**config.mk**
```make
export PLATFORM = ihp-sg13g2
export DESIGN_NAME = framed_bit_tx_flat
export DESIGN_NICKNAME = d
export VERILOG_FILES = /design/src/rtl/framed_bit_tx_if.sv /design/src/rtl/framed_bit_tx.sv /design/src/flat_wrapper.sv
export SDC_FILE = /design/constraint.sdc
export NUM_CORES = 1
export LEC_CHECK = 0
export ABC_AREA = 1
export BUFFER_PORTS_ARGS = -buffer_cell sg13g2_buf_2
export CAP_MARGIN = 0
export CORE_MARGIN = 20
export CORE_UTILIZATION = 35
export DETAILED_ROUTE_END_ITERATION = 7
export MAX_ROUTING_LAYER = Metal4
export REMOVE_ABC_BUFFERS = 1
export SETUP_SLACK_MARGIN = 0.1
export SLEW_MARGIN = 40
export SYNTH_ARGS = -nofsm -noshare
export SYNTH_HDL_FRONTEND = slang
export SYNTH_SLANG_ARGS = --single-unit
```
**constraint.sdc**
```tcl
create_clock -name clk -period 1 [get_ports clk]
set_input_delay 0.1 -clock clk [delete_from_list [all_inputs] [get_ports clk]]
set_output_delay 0.1 -clock clk [all_outputs]
set_load 0.02 [all_outputs]
```
**src/rtl/framed_bit_tx_if.sv**
```systemverilog
// Word handshake between a word source and the framed bit transmitter.
interface framed_bit_tx_if #(
    parameter int unsigned DATA_WIDTH = 8
);
    logic                  in_valid;
    logic [DATA_WIDTH-1:0] in_data;
    logic                  in_ready;

    modport master (output in_valid, output in_data, input in_ready);
    modport slave  (input in_valid, input in_data, output in_ready);
endinterface

```
**src/rtl/framed_bit_tx.sv**
```systemverilog
// Framed serial bit transmitter: sync pattern, data MSB-first, optional
// even parity, one bit per bit_en tick, with back-to-back frame handoff.
module framed_bit_tx #(
    parameter int unsigned         DATA_WIDTH   = 8,
    parameter int unsigned         SYNC_LEN     = 4,
    parameter logic [SYNC_LEN-1:0] SYNC_PATTERN = 4'b1101,
    parameter bit                  PARITY_EN    = 1'b1
) (
    input  logic           clk,
    input  logic           rstn,
    input  logic           bit_en,
    framed_bit_tx_if.slave in_if,
    output logic           tx_bit,
    output logic           tx_valid,
    output logic           busy,
    output logic           frame_done
);
    localparam int unsigned MAX_LEN = (SYNC_LEN > DATA_WIDTH) ? SYNC_LEN : DATA_WIDTH;
    localparam int unsigned CNT_W   = (MAX_LEN > 1) ? $clog2(MAX_LEN) : 1;
    localparam int unsigned FRAME_W = SYNC_LEN + DATA_WIDTH;

    typedef enum logic [1:0] {
        ST_IDLE,
        ST_SYNC,
        ST_DATA,
        ST_PARITY
    } state_t;

    state_t             state_q, state_d;
    logic [CNT_W-1:0]   cnt_q, cnt_d;
    // Sync pattern and data share one shift register; its MSB is the current bit.
    logic [FRAME_W-1:0] shreg_q, shreg_d;
    logic               par_q, par_d;
    logic               tx_bit_q, tx_bit_d;
    logic               tx_valid_q, tx_valid_d;
    logic               done_q, done_d;

    logic sync_last;
    logic data_last;
    logic frame_end;
    logic accept;

    assign sync_last = (cnt_q == CNT_W'(SYNC_LEN - 1));
    assign data_last = (cnt_q == CNT_W'(DATA_WIDTH - 1));
    assign frame_end = bit_en &&
                       ((state_q == ST_PARITY) ||
                        ((state_q == ST_DATA) && data_last && !PARITY_EN));

    assign in_if.in_ready = rstn && ((state_q == ST_IDLE) || frame_end);
    assign accept         = in_if.in_valid && in_if.in_ready;

    assign tx_bit     = tx_bit_q;
    assign tx_valid   = tx_valid_q;
    assign busy       = tx_valid_q;
    assign frame_done = done_q;

    // Next-state, shift and registered-output computation.
    always_comb begin
        state_d = state_q;
        cnt_d   = cnt_q;
        shreg_d = shreg_q;
        par_d   = par_q;
        unique case (state_q)
            ST_IDLE: ;
            ST_SYNC: begin
                if (bit_en) begin
                    shreg_d = shreg_q << 1;
                    if (sync_last) begin
                        state_d = ST_DATA;
                        cnt_d   = '0;
                    end else begin
                        cnt_d = cnt_q + 1'b1;
                    end
                end
            end
            ST_DATA: begin
                if (bit_en) begin
                    shreg_d = shreg_q << 1;
                    if (data_last) begin
                        state_d = PARITY_EN ? ST_PARITY : ST_IDLE;
                        cnt_d   = '0;
                    end else begin
                        cnt_d = cnt_q + 1'b1;
                    end
                end
            end
            ST_PARITY: begin
                if (bit_en) begin
                    state_d = ST_IDLE;
                end
            end
            default: state_d = ST_IDLE;
        endcase
        // A word accepted on the last-bit cycle overrides the return to idle.
        if (accept) begin
            state_d = ST_SYNC;
            cnt_d   = '0;
            shreg_d = {SYNC_PATTERN, in_if.in_data};
            par_d   = ^in_if.in_data;
        end
        tx_valid_d = (state_d != ST_IDLE);
        tx_bit_d   = (state_d == ST_PARITY) ? par_d : (tx_valid_d & shreg_d[FRAME_W-1]);
        done_d     = frame_end;
    end

    // State and output registers; reset aborts any frame in flight.
    always_ff @(posedge clk or negedge rstn) begin
        if (!rstn) begin
            state_q    <= ST_IDLE;
            cnt_q      <= '0;
            shreg_q    <= '0;
            par_q      <= 1'b0;
            tx_bit_q   <= 1'b0;
            tx_valid_q <= 1'b0;
            done_q     <= 1'b0;
        end else begin
            state_q    <= state_d;
            cnt_q      <= cnt_d;
            shreg_q    <= shreg_d;
            par_q      <= par_d;
            tx_bit_q   <= tx_bit_d;
            tx_valid_q <= tx_valid_d;
            done_q     <= done_d;
        end
    end
endmodule
```
**src/flat_wrapper.sv**
```systemverilog
// flat-port wrapper written by rule: the top's interface ports become plain ports
module framed_bit_tx_flat 
#(
    parameter int unsigned         DATA_WIDTH   = 8,
    parameter int unsigned         SYNC_LEN     = 4,
    parameter logic [SYNC_LEN-1:0] SYNC_PATTERN = 4'b1101,
    parameter bit                  PARITY_EN    = 1'b1
)
  (clk, rstn, bit_en, tx_bit, tx_valid, busy, frame_done, in_if_in_valid, in_if_in_data, in_if_in_ready);
  framed_bit_tx_if #(.DATA_WIDTH(DATA_WIDTH)) in_if_i ();
  input  logic clk;
  input  logic rstn;
  input  logic bit_en;
  output logic tx_bit;
  output logic tx_valid;
  output logic busy;
  output logic frame_done;
  input wire logic [$bits(in_if_i.in_valid)-1:0] in_if_in_valid;
  input wire logic [$bits(in_if_i.in_data)-1:0] in_if_in_data;
  output wire logic [$bits(in_if_i.in_ready)-1:0] in_if_in_ready;
  assign in_if_i.in_valid = in_if_in_valid;
  assign in_if_i.in_data = in_if_in_data;
  assign in_if_in_ready = in_if_i.in_ready;
  framed_bit_tx #(.DATA_WIDTH(DATA_WIDTH), .SYNC_LEN(SYNC_LEN), .SYNC_PATTERN(SYNC_PATTERN), .PARITY_EN(PARITY_EN)) u_core (.clk(clk), .rstn(rstn), .bit_en(bit_en), .in_if(in_if_i), .tx_bit(tx_bit), .tx_valid(tx_valid), .busy(busy), .frame_done(frame_done));
endmodule
```
-- Word level (Yosys, flattened, before mapping)
Index checks and enable logic that the tools add are counted.
- bits in registers: 21
- output and inout port bits: 5
- word-level logic and storage cells: 49
- add/sub/neg operators: 1
- eq/ne operators: 8
- mux-type cells: 18
- bitwise operators: 1
- reduce and logical (&&, ||, !) cells: 13
- operators by type and width (cell ; count):
    2-to-1 mux 12 bit ; 3
    2-to-1 mux 3 bit ; 5
    2-to-1 mux 2 bit ; 6
    parity 8 bit ; 1
    == test 2 bit (second input constant) ; 3
    inequality test 3 x 2 -> 1 bit (second input constant) ; 2
    case mux 2 bit (3 select lines) ; 1
    case mux 3 bit (2 select lines) ; 1
    nonzero test 2 bit ; 3
    adder 3 x 1 -> 3 bit (second input constant) ; 1
    == test 3 x 2 -> 1 bit (second input constant) ; 1
    == test 3 bit (second input constant) ; 1
    logical AND 1 bit ; 3
    AND reduction 3 bit ; 1
    nonzero test 3 bit ; 1
    == test 2 x 1 -> 1 bit (second input constant) ; 1
    logical NOT 2 bit ; 1
    2-to-1 mux 1 bit ; 2
    AND reduction 2 bit ; 1
    OR reduction 2 bit ; 1
    bitwise AND 1 bit ; 1
    logical OR 1 bit ; 1

-- Longest topological paths before layout
Gate-level depths: netlist of run 1.
- word-level depth: 9
- mapped depth: 10

-- Least setup slack after synthesis of run 1
No wires, ideal clock.
- path kind: register to register
- start point: register u_core.state_q[1]
- end point: register u_core.cnt_q[1]
- arrival: 798 ps
- slack: 83 ps
- stages on the path, launching flop included: 10
- path buffers: 1
- clock period less this slack: 917 ps
- cell sequence: dfrbpq_1 nand2_2 o21ai_1 nand2_2 nor2b_2 buf_8 nor2_2 inv_8 a21oi_2 nor2_2
- cells in the longest elaborated chain, start to end: 7
- ends and longest elaborated chain (element ; RTL line ; RTL):
    from (decl) ; framed_bit_tx.sv:29 ; state_t state_q, state_d;
    from (signal assigned) ; framed_bit_tx.sv:117 ; state_q <= state_d;
    == test 2 bit ; framed_bit_tx.sv:46 ; ((state_q == ST_PARITY) ||
    logical AND 1 bit ; framed_bit_tx.sv:45 ; assign frame_end = bit_en &&
    logical OR 1 bit ; framed_bit_tx.sv:49 ; assign in_if.in_ready = rstn && ((state_q == ST_IDLE) || frame_end);
    logical AND 1 bit ; framed_bit_tx.sv:49 ;
    logical AND 1 bit ; framed_bit_tx.sv:50 ; assign accept = in_if.in_valid && in_if.in_ready;
    inequality test 3 x 2 -> 1 bit (no source line) or nonzero test 3 bit (tied branches) ; -- ;
    AND reduction 3 bit (no source line) ; -- ;
    to (signal assigned) ; framed_bit_tx.sv:118 ; cnt_q <= cnt_d;
    to (decl) ; framed_bit_tx.sv:30 ; logic [CNT_W-1:0] cnt_q, cnt_d;
Parallel ways exist; a longest one is shown, timed or not.
A chain may end at the register's enable or synchronous reset.

-- Worst setup path in the final report of run 1
- start point: register u_core.state_q[0]
- end point: register u_core.tx_bit_q (netlist: u_core.tx_bit)
- cells in the longest elaborated chain, start to end: 9
- ends and longest elaborated chain (element ; RTL line ; RTL):
    == test 2 bit ; framed_bit_tx.sv:46, framed_bit_tx.sv:63 ;
    logical AND 1 bit ; framed_bit_tx.sv:45 ;
    logical OR 1 bit ; framed_bit_tx.sv:49 ;
    logical AND 1 bit ; framed_bit_tx.sv:49 ;
    logical AND 1 bit ; framed_bit_tx.sv:50 ;
    2-to-1 mux 2 bit ; framed_bit_tx.sv:95 ; if (accept) begin
    nonzero test 2 bit ; framed_bit_tx.sv:101 ; tx_valid_d = (state_d != ST_IDLE);
    bitwise AND 1 bit ; framed_bit_tx.sv:102 ; tx_bit_d = (state_d == ST_PARITY) ? par_d : (tx_valid_d & shreg_d[FRAME_W-1]);
    2-to-1 mux 1 bit (*) ; framed_bit_tx.sv:102 ;
    via u_core.tx_bit_d ; framed_bit_tx.sv:34 ; logic tx_bit_q, tx_bit_d;
    to (signal assigned) ; framed_bit_tx.sv:121 ; tx_bit_q <= tx_bit_d;
    to (decl) ; framed_bit_tx.sv:34 ;
The timed path passes the listed nets; every way through them passes the cells marked *. The select of a mux whose other input is x is not followed.

==> impl_results.md, run 1 <==
* Simple-gate area share of the yosys netlist at 17.0%
* Largest net degree at the start of global routing at 9
* Total CTS buffers at 5
* H-tree Lvls at 2
* Layout net count at approximately 170
* CTS tree: built
* # hold bufs at CTS at 0
* CTS root buf: buf_4
* Main combinational cell family by area after synthesis: simple AND/OR/NAND/NOR gates
* Standard-cell rows at 18
* Post-Route WL at approximately 3500 µm
* Max-Cap Viols at 0
* Commonest cells post-synth: dfrbpq_1 (21), inv_1 (16), nand2_1 (15)
* P_leak at roughly 180 nW
* Count leader, synth: dfrbpq_1
* Ys Warns at 1
* Antenna diode count at 0
* DR iter-0 viols at a little under 60
* Endpoints failing hold at 0
* Mux contribution to synthesized area at 0%
* Detailed-placement wirelength estimate at roughly 2600 µm
* CTS Sinks at 21
* Worst EP arrival at between 1 and 1.5 ns
* Synth Flop Type: dfrbpq_1
* Failing checks: setup timing
* Congestion Overflow GR at 0
* Layout cell share with drive strength beyond 1 at about a third
* Full die area at approximately 13000 µm²
* Worst Slack Setup Final at -0.0336 ns
* Vias at 893
* Dpl cells at around 150
* Synth Register Bits at 21
* PD cells at ~1400 nW/µm²
* Max_slew headroom at about nine tenths
* Reg clk slew, reported paths at around 0.04 ns
* Worst-Skew Late Latency at about 0.19 ns
* Tot GR Track Use at around 5.5%
* DR WL/cell at around 21 µm
* Worst Tran Pin Value at roughly 0.21 ns
* Final setup viols at 6
* RSZ-0062 raised after global routing: true
* Yosys top cell by area: dfrbpq_1
* Via/cell ratio at approximately 5.5
* DRC at 0
* Die height at 114 µm
* Pins over their fanout limit at 0
* Placer Congestion at 0.553
* Post-route ant nets at 0
* Die Wd at between 100 and 150 µm
* First-pass GRT wire length at 5490 µm
* Initial antenna violation count at 0
* F_max at ~970 MHz
* Clk buf depth at 2
* Vias in the first global route at ~960
* Syn Inst Count at between 100 and 150
* Xor/xnor share of the synthesized area at between 6 and 7%
* Crit share post-route at 103%
* Complex-gate fraction of the synthesized area at 13.8%
* Skew final at approximately 0.0038 ns
* Port-buffer cells at 16
* Yosys top cell area share at ~53%
* CP max FO at 7
* Number of library cell types mapped by synthesis at 24
* Hold Path Class: input pin to flop
* Max VDD drop at roughly 7 mV
* Status: finished with violations
* Setup CP Type: flop to flop
* Crit end category: flop
* I/O Pins at 17
* Core area at around 5000 µm²
* Slew Limit Fails at 0
* Synth area leaders: dfrbpq_1 (53%), nand2_1 (5.6%), o21ai_1 (5.6%)
* Mapped Area at just under 2000 µm²
* Fin crit period at between 1 and 1.5 ns
* Initial Util at 38.4%
* DR pass1 iterations at 4
* Post-Layout Cell Count at 162
* Placement Setup Slack at -0.0590 ns
* Layout area overhead at 24.4%
* Seq/Total Area, Yosys at between 50% and 60%
* Critical path required time at roughly 1.1 ns
* CP Launch Type: flop
* # Taps at 0
* Mean Syn Cell Area at around 16 µm²
## routing by layer
metal	wire [µm]	track usage, %
Metal2	2070	10.4
Metal3	1350	5.91
Metal4	33	0
Metal5	0	-
## layout by cell type, fill, tap and decap left out, drive strengths merged
| cell type | synthesis | final |
|---|---|---|
| dfrbpq | 21 | 21 |
| a22oi | 9 | 9 |
| and2 | 1 | 1 |
| nand3 | 5 | 5 |
| buf | 3 | 42 |
| nand2 | 19 | 19 |
| o21ai | 12 | 12 |
| xor2 | 4 | 4 |
| nor2 | 9 | 9 |
| a21oi | 6 | 6 |
| inv | 21 | 24 |
| nand2b | 1 | 1 |
| nor2b | 2 | 2 |
| xnor2 | 5 | 5 |
| nor3 | 2 | 2 |
## timing repair
action,4_1_cts,5_1_grt
endpoints found under the setup margin,18,20
pin swaps,5,3
resized for setup,11,7
setup buffers,6,3
## kinds of logic after synthesis
| kind of cell | after synthesis |
|---|---|
| AND/OR/NAND/NOR | 39 |
| XOR/XNOR | 9 |
| AO/OA/AOI/OAI | 27 |
| flip-flops | 21 |
| buffers and inverters | 24 |
## report_power, final
| part | total [mW] | internal (mW) | switching, mW |
|---|---|---|---|
| sequential | 1.79 | 1.67 | 0.118 |
| clock | 0.381 | 0.193 | 0.188 |
| combinational | 1.16 | 0.526 | 0.631 |
## path summary, 6_finish.rpt
| kind | from | endpoint | slack, ns | cells past startpoint |
|---|---|---|---|---|
| hold / removal | bit_en | u_core.frame_done | 0.10 | 3 |
| min in group asynchronous | rstn | u_core.shreg_q[1] | 0.14 | 1 |
| setup / recovery | u_core.state_q[0] | u_core.tx_bit | -0.03 | 9 |
| max in group asynchronous | rstn | u_core.shreg_q[5] | 0.58 | 2 |
| hold reg to reg | u_core.cnt_q[1] | u_core.cnt_q[1] | 0.30 | 2 |
| setup reg to reg | u_core.state_q[0] | u_core.tx_bit | -0.03 | 9 |
## per-stage QoR
stage | utilization, % | power (mW) | hold WS (ns) | TNS (ns) | cell area (µm²)
floorplan | - | 2.38 | 0.197 | -0.00319 | 1890
global placement | 43.2 | 2.74 | 0.279 | -0.0381 | 2170
detailed placement | 43.2 | 2.78 | 0.285 | -0.168 | 2170
CTS | 46.9 | 3.28 | 0.0925 | -0.0270 | 2360
global route | 47.8 | 3.53 | 0.0890 | -0.897 | 2400
finish | 47.8 | 3.33 | 0.102 | -0.0796 | 2400
## cell type report
class                   count  area [µm²]
inverters                  21         142
repair buffers             37         385
fillers                   300        2630
clock inverters             3        16.3
clock buffers               5        72.6
multi-input cells          75         757
flip-flops and latches     21        1030
## registers in the layout, indices dropped and copies added, names as in the netlist
register,flops
u_core.frame_done,1
u_core.state_q,2
u_core.busy,1
u_core.shreg_q,12
u_core.cnt_q,3
u_core.tx_bit,1
u_core.par_q,1
## worst max-delay path: stages (launching register included)
cell and delay (ns):
dfrbpq_2 0.21, nand2_2 0.06, o21ai_1 0.12, nand2_2 0.08, nor2b_2 0.10, buf_8 0.10
inv_4 0.04, nand2b_1 0.05, nand3_1 0.10, nand2_1 0.05
(Power assumes the default switching activity.)
==> run 2: changes to the inputs <==
--- a/config.mk
+++ b/config.mk
@@ -12,6 +12,7 @@
 export CORE_UTILIZATION = 35
 export DETAILED_ROUTE_END_ITERATION = 7
 export MAX_ROUTING_LAYER = Metal4
+export PLACE_DENSITY = 0.64
 export REMOVE_ABC_BUFFERS = 1
 export SETUP_SLACK_MARGIN = 0.1
 export SLEW_MARGIN = 40
==> run 2 against run 1 <==
Compared with the run above:
- worst hold slack lost 0.0045 ns
- clock power grew 2%
- design area grew 1.6%
- sequential power is essentially flat
- die area is the same
- maximum frequency grew 1.8%
- the flow still finishes with violations (setup timing)
- routed wire length grew 9.2%
- global-route usage grew 0.76 points
- sequential cell count is the same
- clock skew is essentially flat
- combinational power is essentially flat
==> impl_results.md, run 2 (same netlist as run 1, synthesis figures left out) <==
* Status: finished with violations (unchanged)
* Failing checks: setup timing (unchanged)
* Hold slack at 0.0975 ns (was 0.102 ns)
* Dpl cells at 147 (was 145)
* # Taps at 0 (unchanged)
* Skew final at 0.00351 ns (was 0.00380 ns)
* Worst EP arrival at 1.09 ns (was 1.11 ns)
* Clk buf depth at 2 (unchanged)
* P_leak at 174 nW (was 180 nW)
* Initial antenna violation count at 0 (unchanged)
* Antenna diode count at 0 (unchanged)
* CP Launch Type: flop (unchanged)
* I/O Pins at 17 (unchanged)
* DR iter-0 viols at 60 (was 58)
* Initial Util at 38.4% (unchanged)
* First-pass GRT wire length at 6110 µm (was 5490 µm)
* WL Metal4 at 218 µm (was 33 µm)
* Worst Tran Pin Value at 0.200 ns (was 0.214 ns)
* Internal power at 2.40 mW (was 2.39 mW)
* Max VDD drop at 7.45 mV (was 6.98 mV)
* PD cells at 1370 nW/µm² (was 1380 nW/µm²)
* Layout cell share with drive strength beyond 1 at 28.8% (was 32.7%)
* Vias in the first global route at 980 (was 957)
* Crit end category: flop (unchanged)
* Detailed-placement wirelength estimate at 2780 µm (was 2630 µm)
* Crit share post-route at 102% (was 103%)
* Largest register FFs at 12 (unchanged)
* Most frequent cells in the layout: buf_1 (21), dfrbpq_1 (19), inv_1 (18), buf_2 (18), nand2_1 (13) (was buf_2 (19), dfrbpq_1 (19), inv_1 (17))
* Final setup viols at 1 (was 6)
* Endpoints failing hold at 0 (unchanged)
* Total CTS buffers at 5 (unchanged)
* Power share of the combinational group at 34.6% (was 34.8%)
* RSZ-0062 raised after global routing: true (unchanged)
* Largest Register: u_core.shreg_q (unchanged)
* Layout area overhead at 26.4% (was 24.4%)
* Post-Route WL at 3770 µm (was 3450 µm)
* Max-Cap Viols at 0 (unchanged)
* F_max at 985 MHz (was 967 MHz)
* Max_slew headroom at 92.0% (was 91.5%)
* Worst Slack Setup Final at -0.0153 ns (was -0.0336 ns)
* Tot GR Track Use at 6.24% (was 5.48%)
* DRC at 0 (unchanged)
* CTS root buf: buf_4 (unchanged)
* Switching share of power at 28.2% (about the same)
* Fin crit period at 1.02 ns (was 1.03 ns)
* Critical path's largest stage delay at 0.21 ns (about the same)
* DR WL/cell at 22.2 µm (was 21.3 µm)
* Most common cell after layout, fill and taps aside: buf_1
* Die Wd at 114 µm (unchanged)
* Core area at 5030 µm² (unchanged)
* Design Power at 3.35 mW (was 3.33 mW)
* Most used cell, CP: buf_1 (was nand2_2)
* Layout net count at 181 (was 173)
* Standard-cell rows at 18 (unchanged)
* Vias at 940 (was 893)
* Worst-Skew Late Latency at 0.19 ns (about the same)
* Power share of the sequential group at 53.8% (about the same)
* Clock power frac at 11.6% (was 11.5%)
* DR pass1 iterations at 4 (unchanged)
* Critical path required time at 1.08 ns (was 1.07 ns)
* Metal3 wire length at 1340 µm (was 1350 µm)
* Slowest stage cell, crit path: dfrbpq_2 (unchanged)
* Post-route ant nets at 0 (unchanged)
* Via/cell ratio at 5.53 (was 5.51)
* Largest net degree at the start of global routing at 9 (unchanged)
* Critical-path cell list: nand2_2 -> buf_1 -> buf_1 -> buf_1 -> buf_1 -> buf_1 -> buf_1 -> buf_1 -> buf_1 -> buf_2 -> nor2_2 (was nand2_2 -> o21ai_1 -> nand2_2 -> nor2b_2 -> buf_8 -> inv_4 -> nand2b_1 -> nand3_1 -> nand2_1)
* Pins over their fanout limit at 0 (unchanged)
* Port-buffer cells at 16 (unchanged)
* H-tree Lvls at 2 (unchanged)
* Slew Limit Fails at 0 (unchanged)
* Reg clk slew, reported paths at 0.04 ns (about the same)
* CTS tree: built (unchanged)
* Routed Metal2 length at 2220 µm (was 2070 µm)
* Die height at 114 µm (unchanged)
* Congestion Overflow GR at 0 (unchanged)
* Setup CP Type: flop to flop (unchanged)
* Placer Congestion at 0.553 (unchanged)
* CTS Sinks at 21 (unchanged)
* CP max FO at 4 (was 7)
* Post-Layout Cell Count at 170 (was 162)
* NetSw at 0.944 mW (was 0.937 mW)
* Full die area at 13100 µm² (unchanged)
* Regs by FF count: u_core.shreg_q x12, u_core.cnt_q x3, u_core.state_q x2 (unchanged)
* Hold Path Class: input pin to flop (unchanged)
run 2: stage by stage:
step | setup TNS (ns) | util (%) | instance area, µm² | setup WS (ns)
5_1_grt | -0.935 | 48.6 | 2440 | -0.0962
2_1_floorplan | -0.00319 | - | 1890 | -0.00319
6_report | -0.0153 | 48.6 | 2440 | -0.0153
3_5_place_dp | -0.230 | 42.9 | 2160 | -0.0603
3_3_place_gp | 0 | 42.9 | 2160 | 0.0227
4_1_cts | 0 | 47.3 | 2380 | 0.0199
run 2: power groups by stage:
stage	clock network (mW)	logic (mW)	registers (mW)
6_report	0.389	1.16	1.80
4_1_cts	0.402	1.05	1.80
5_1_grt	0.436	1.28	1.82
3_3_place_gp	0	0.924	1.79
2_1_floorplan	0	0.564	1.81
3_5_place_dp	0	0.956	1.80
run 2: worst max-delay path, delay by kind of cell, from the launching register on:
kind	cells	cell delay, ns
flops	1	0.21
buf+inv	9	0.59
simple gates	2	0.10
run 2: what timing repair did:
item,in CTS,in global routing
hold buffers,0,0
resized for setup,8,7
pin swaps,5,3
setup endpoints to repair,17,21
endpoints found under the hold margin,0,0
setup buffers,12,3
run 2: final cells by class:
| type | count | area [µm²] |
|---|---|---|
| clock inverters | 3 | 16.3 |
| multi-input cells | 75 | 742 |
| fillers | 307 | 2590 |
| repair buffers | 45 | 439 |
| clock buffers | 5 | 72.6 |
| flip-flops and latches | 21 | 1030 |
| inverters | 21 | 140 |
run 2: worst paths after layout:
kind                              startpoint                 to  cells past startpoint  slack (ns)
max                        u_core.state_q[0]  u_core.frame_done                     11       -0.02
min                                   bit_en  u_core.frame_done                      3         0.1
max reg2reg                u_core.state_q[0]  u_core.frame_done                     11       -0.02
min reg2reg                u_core.shreg_q[9]  u_core.shreg_q[9]                      2        0.29
max in group asynchronous               rstn  u_core.shreg_q[0]                      3        0.41
min in group asynchronous               rstn       u_core.par_q                      1        0.11
run 2: metal layers:
| metal | part of all wire [%] | track usage, % |
|---|---|---|
| Metal2 | 59 | 12.5 |
| Metal3 | 35 | 5.99 |
| Metal4 | 5.8 | 0.263 |
| Metal5 | 0 | - |
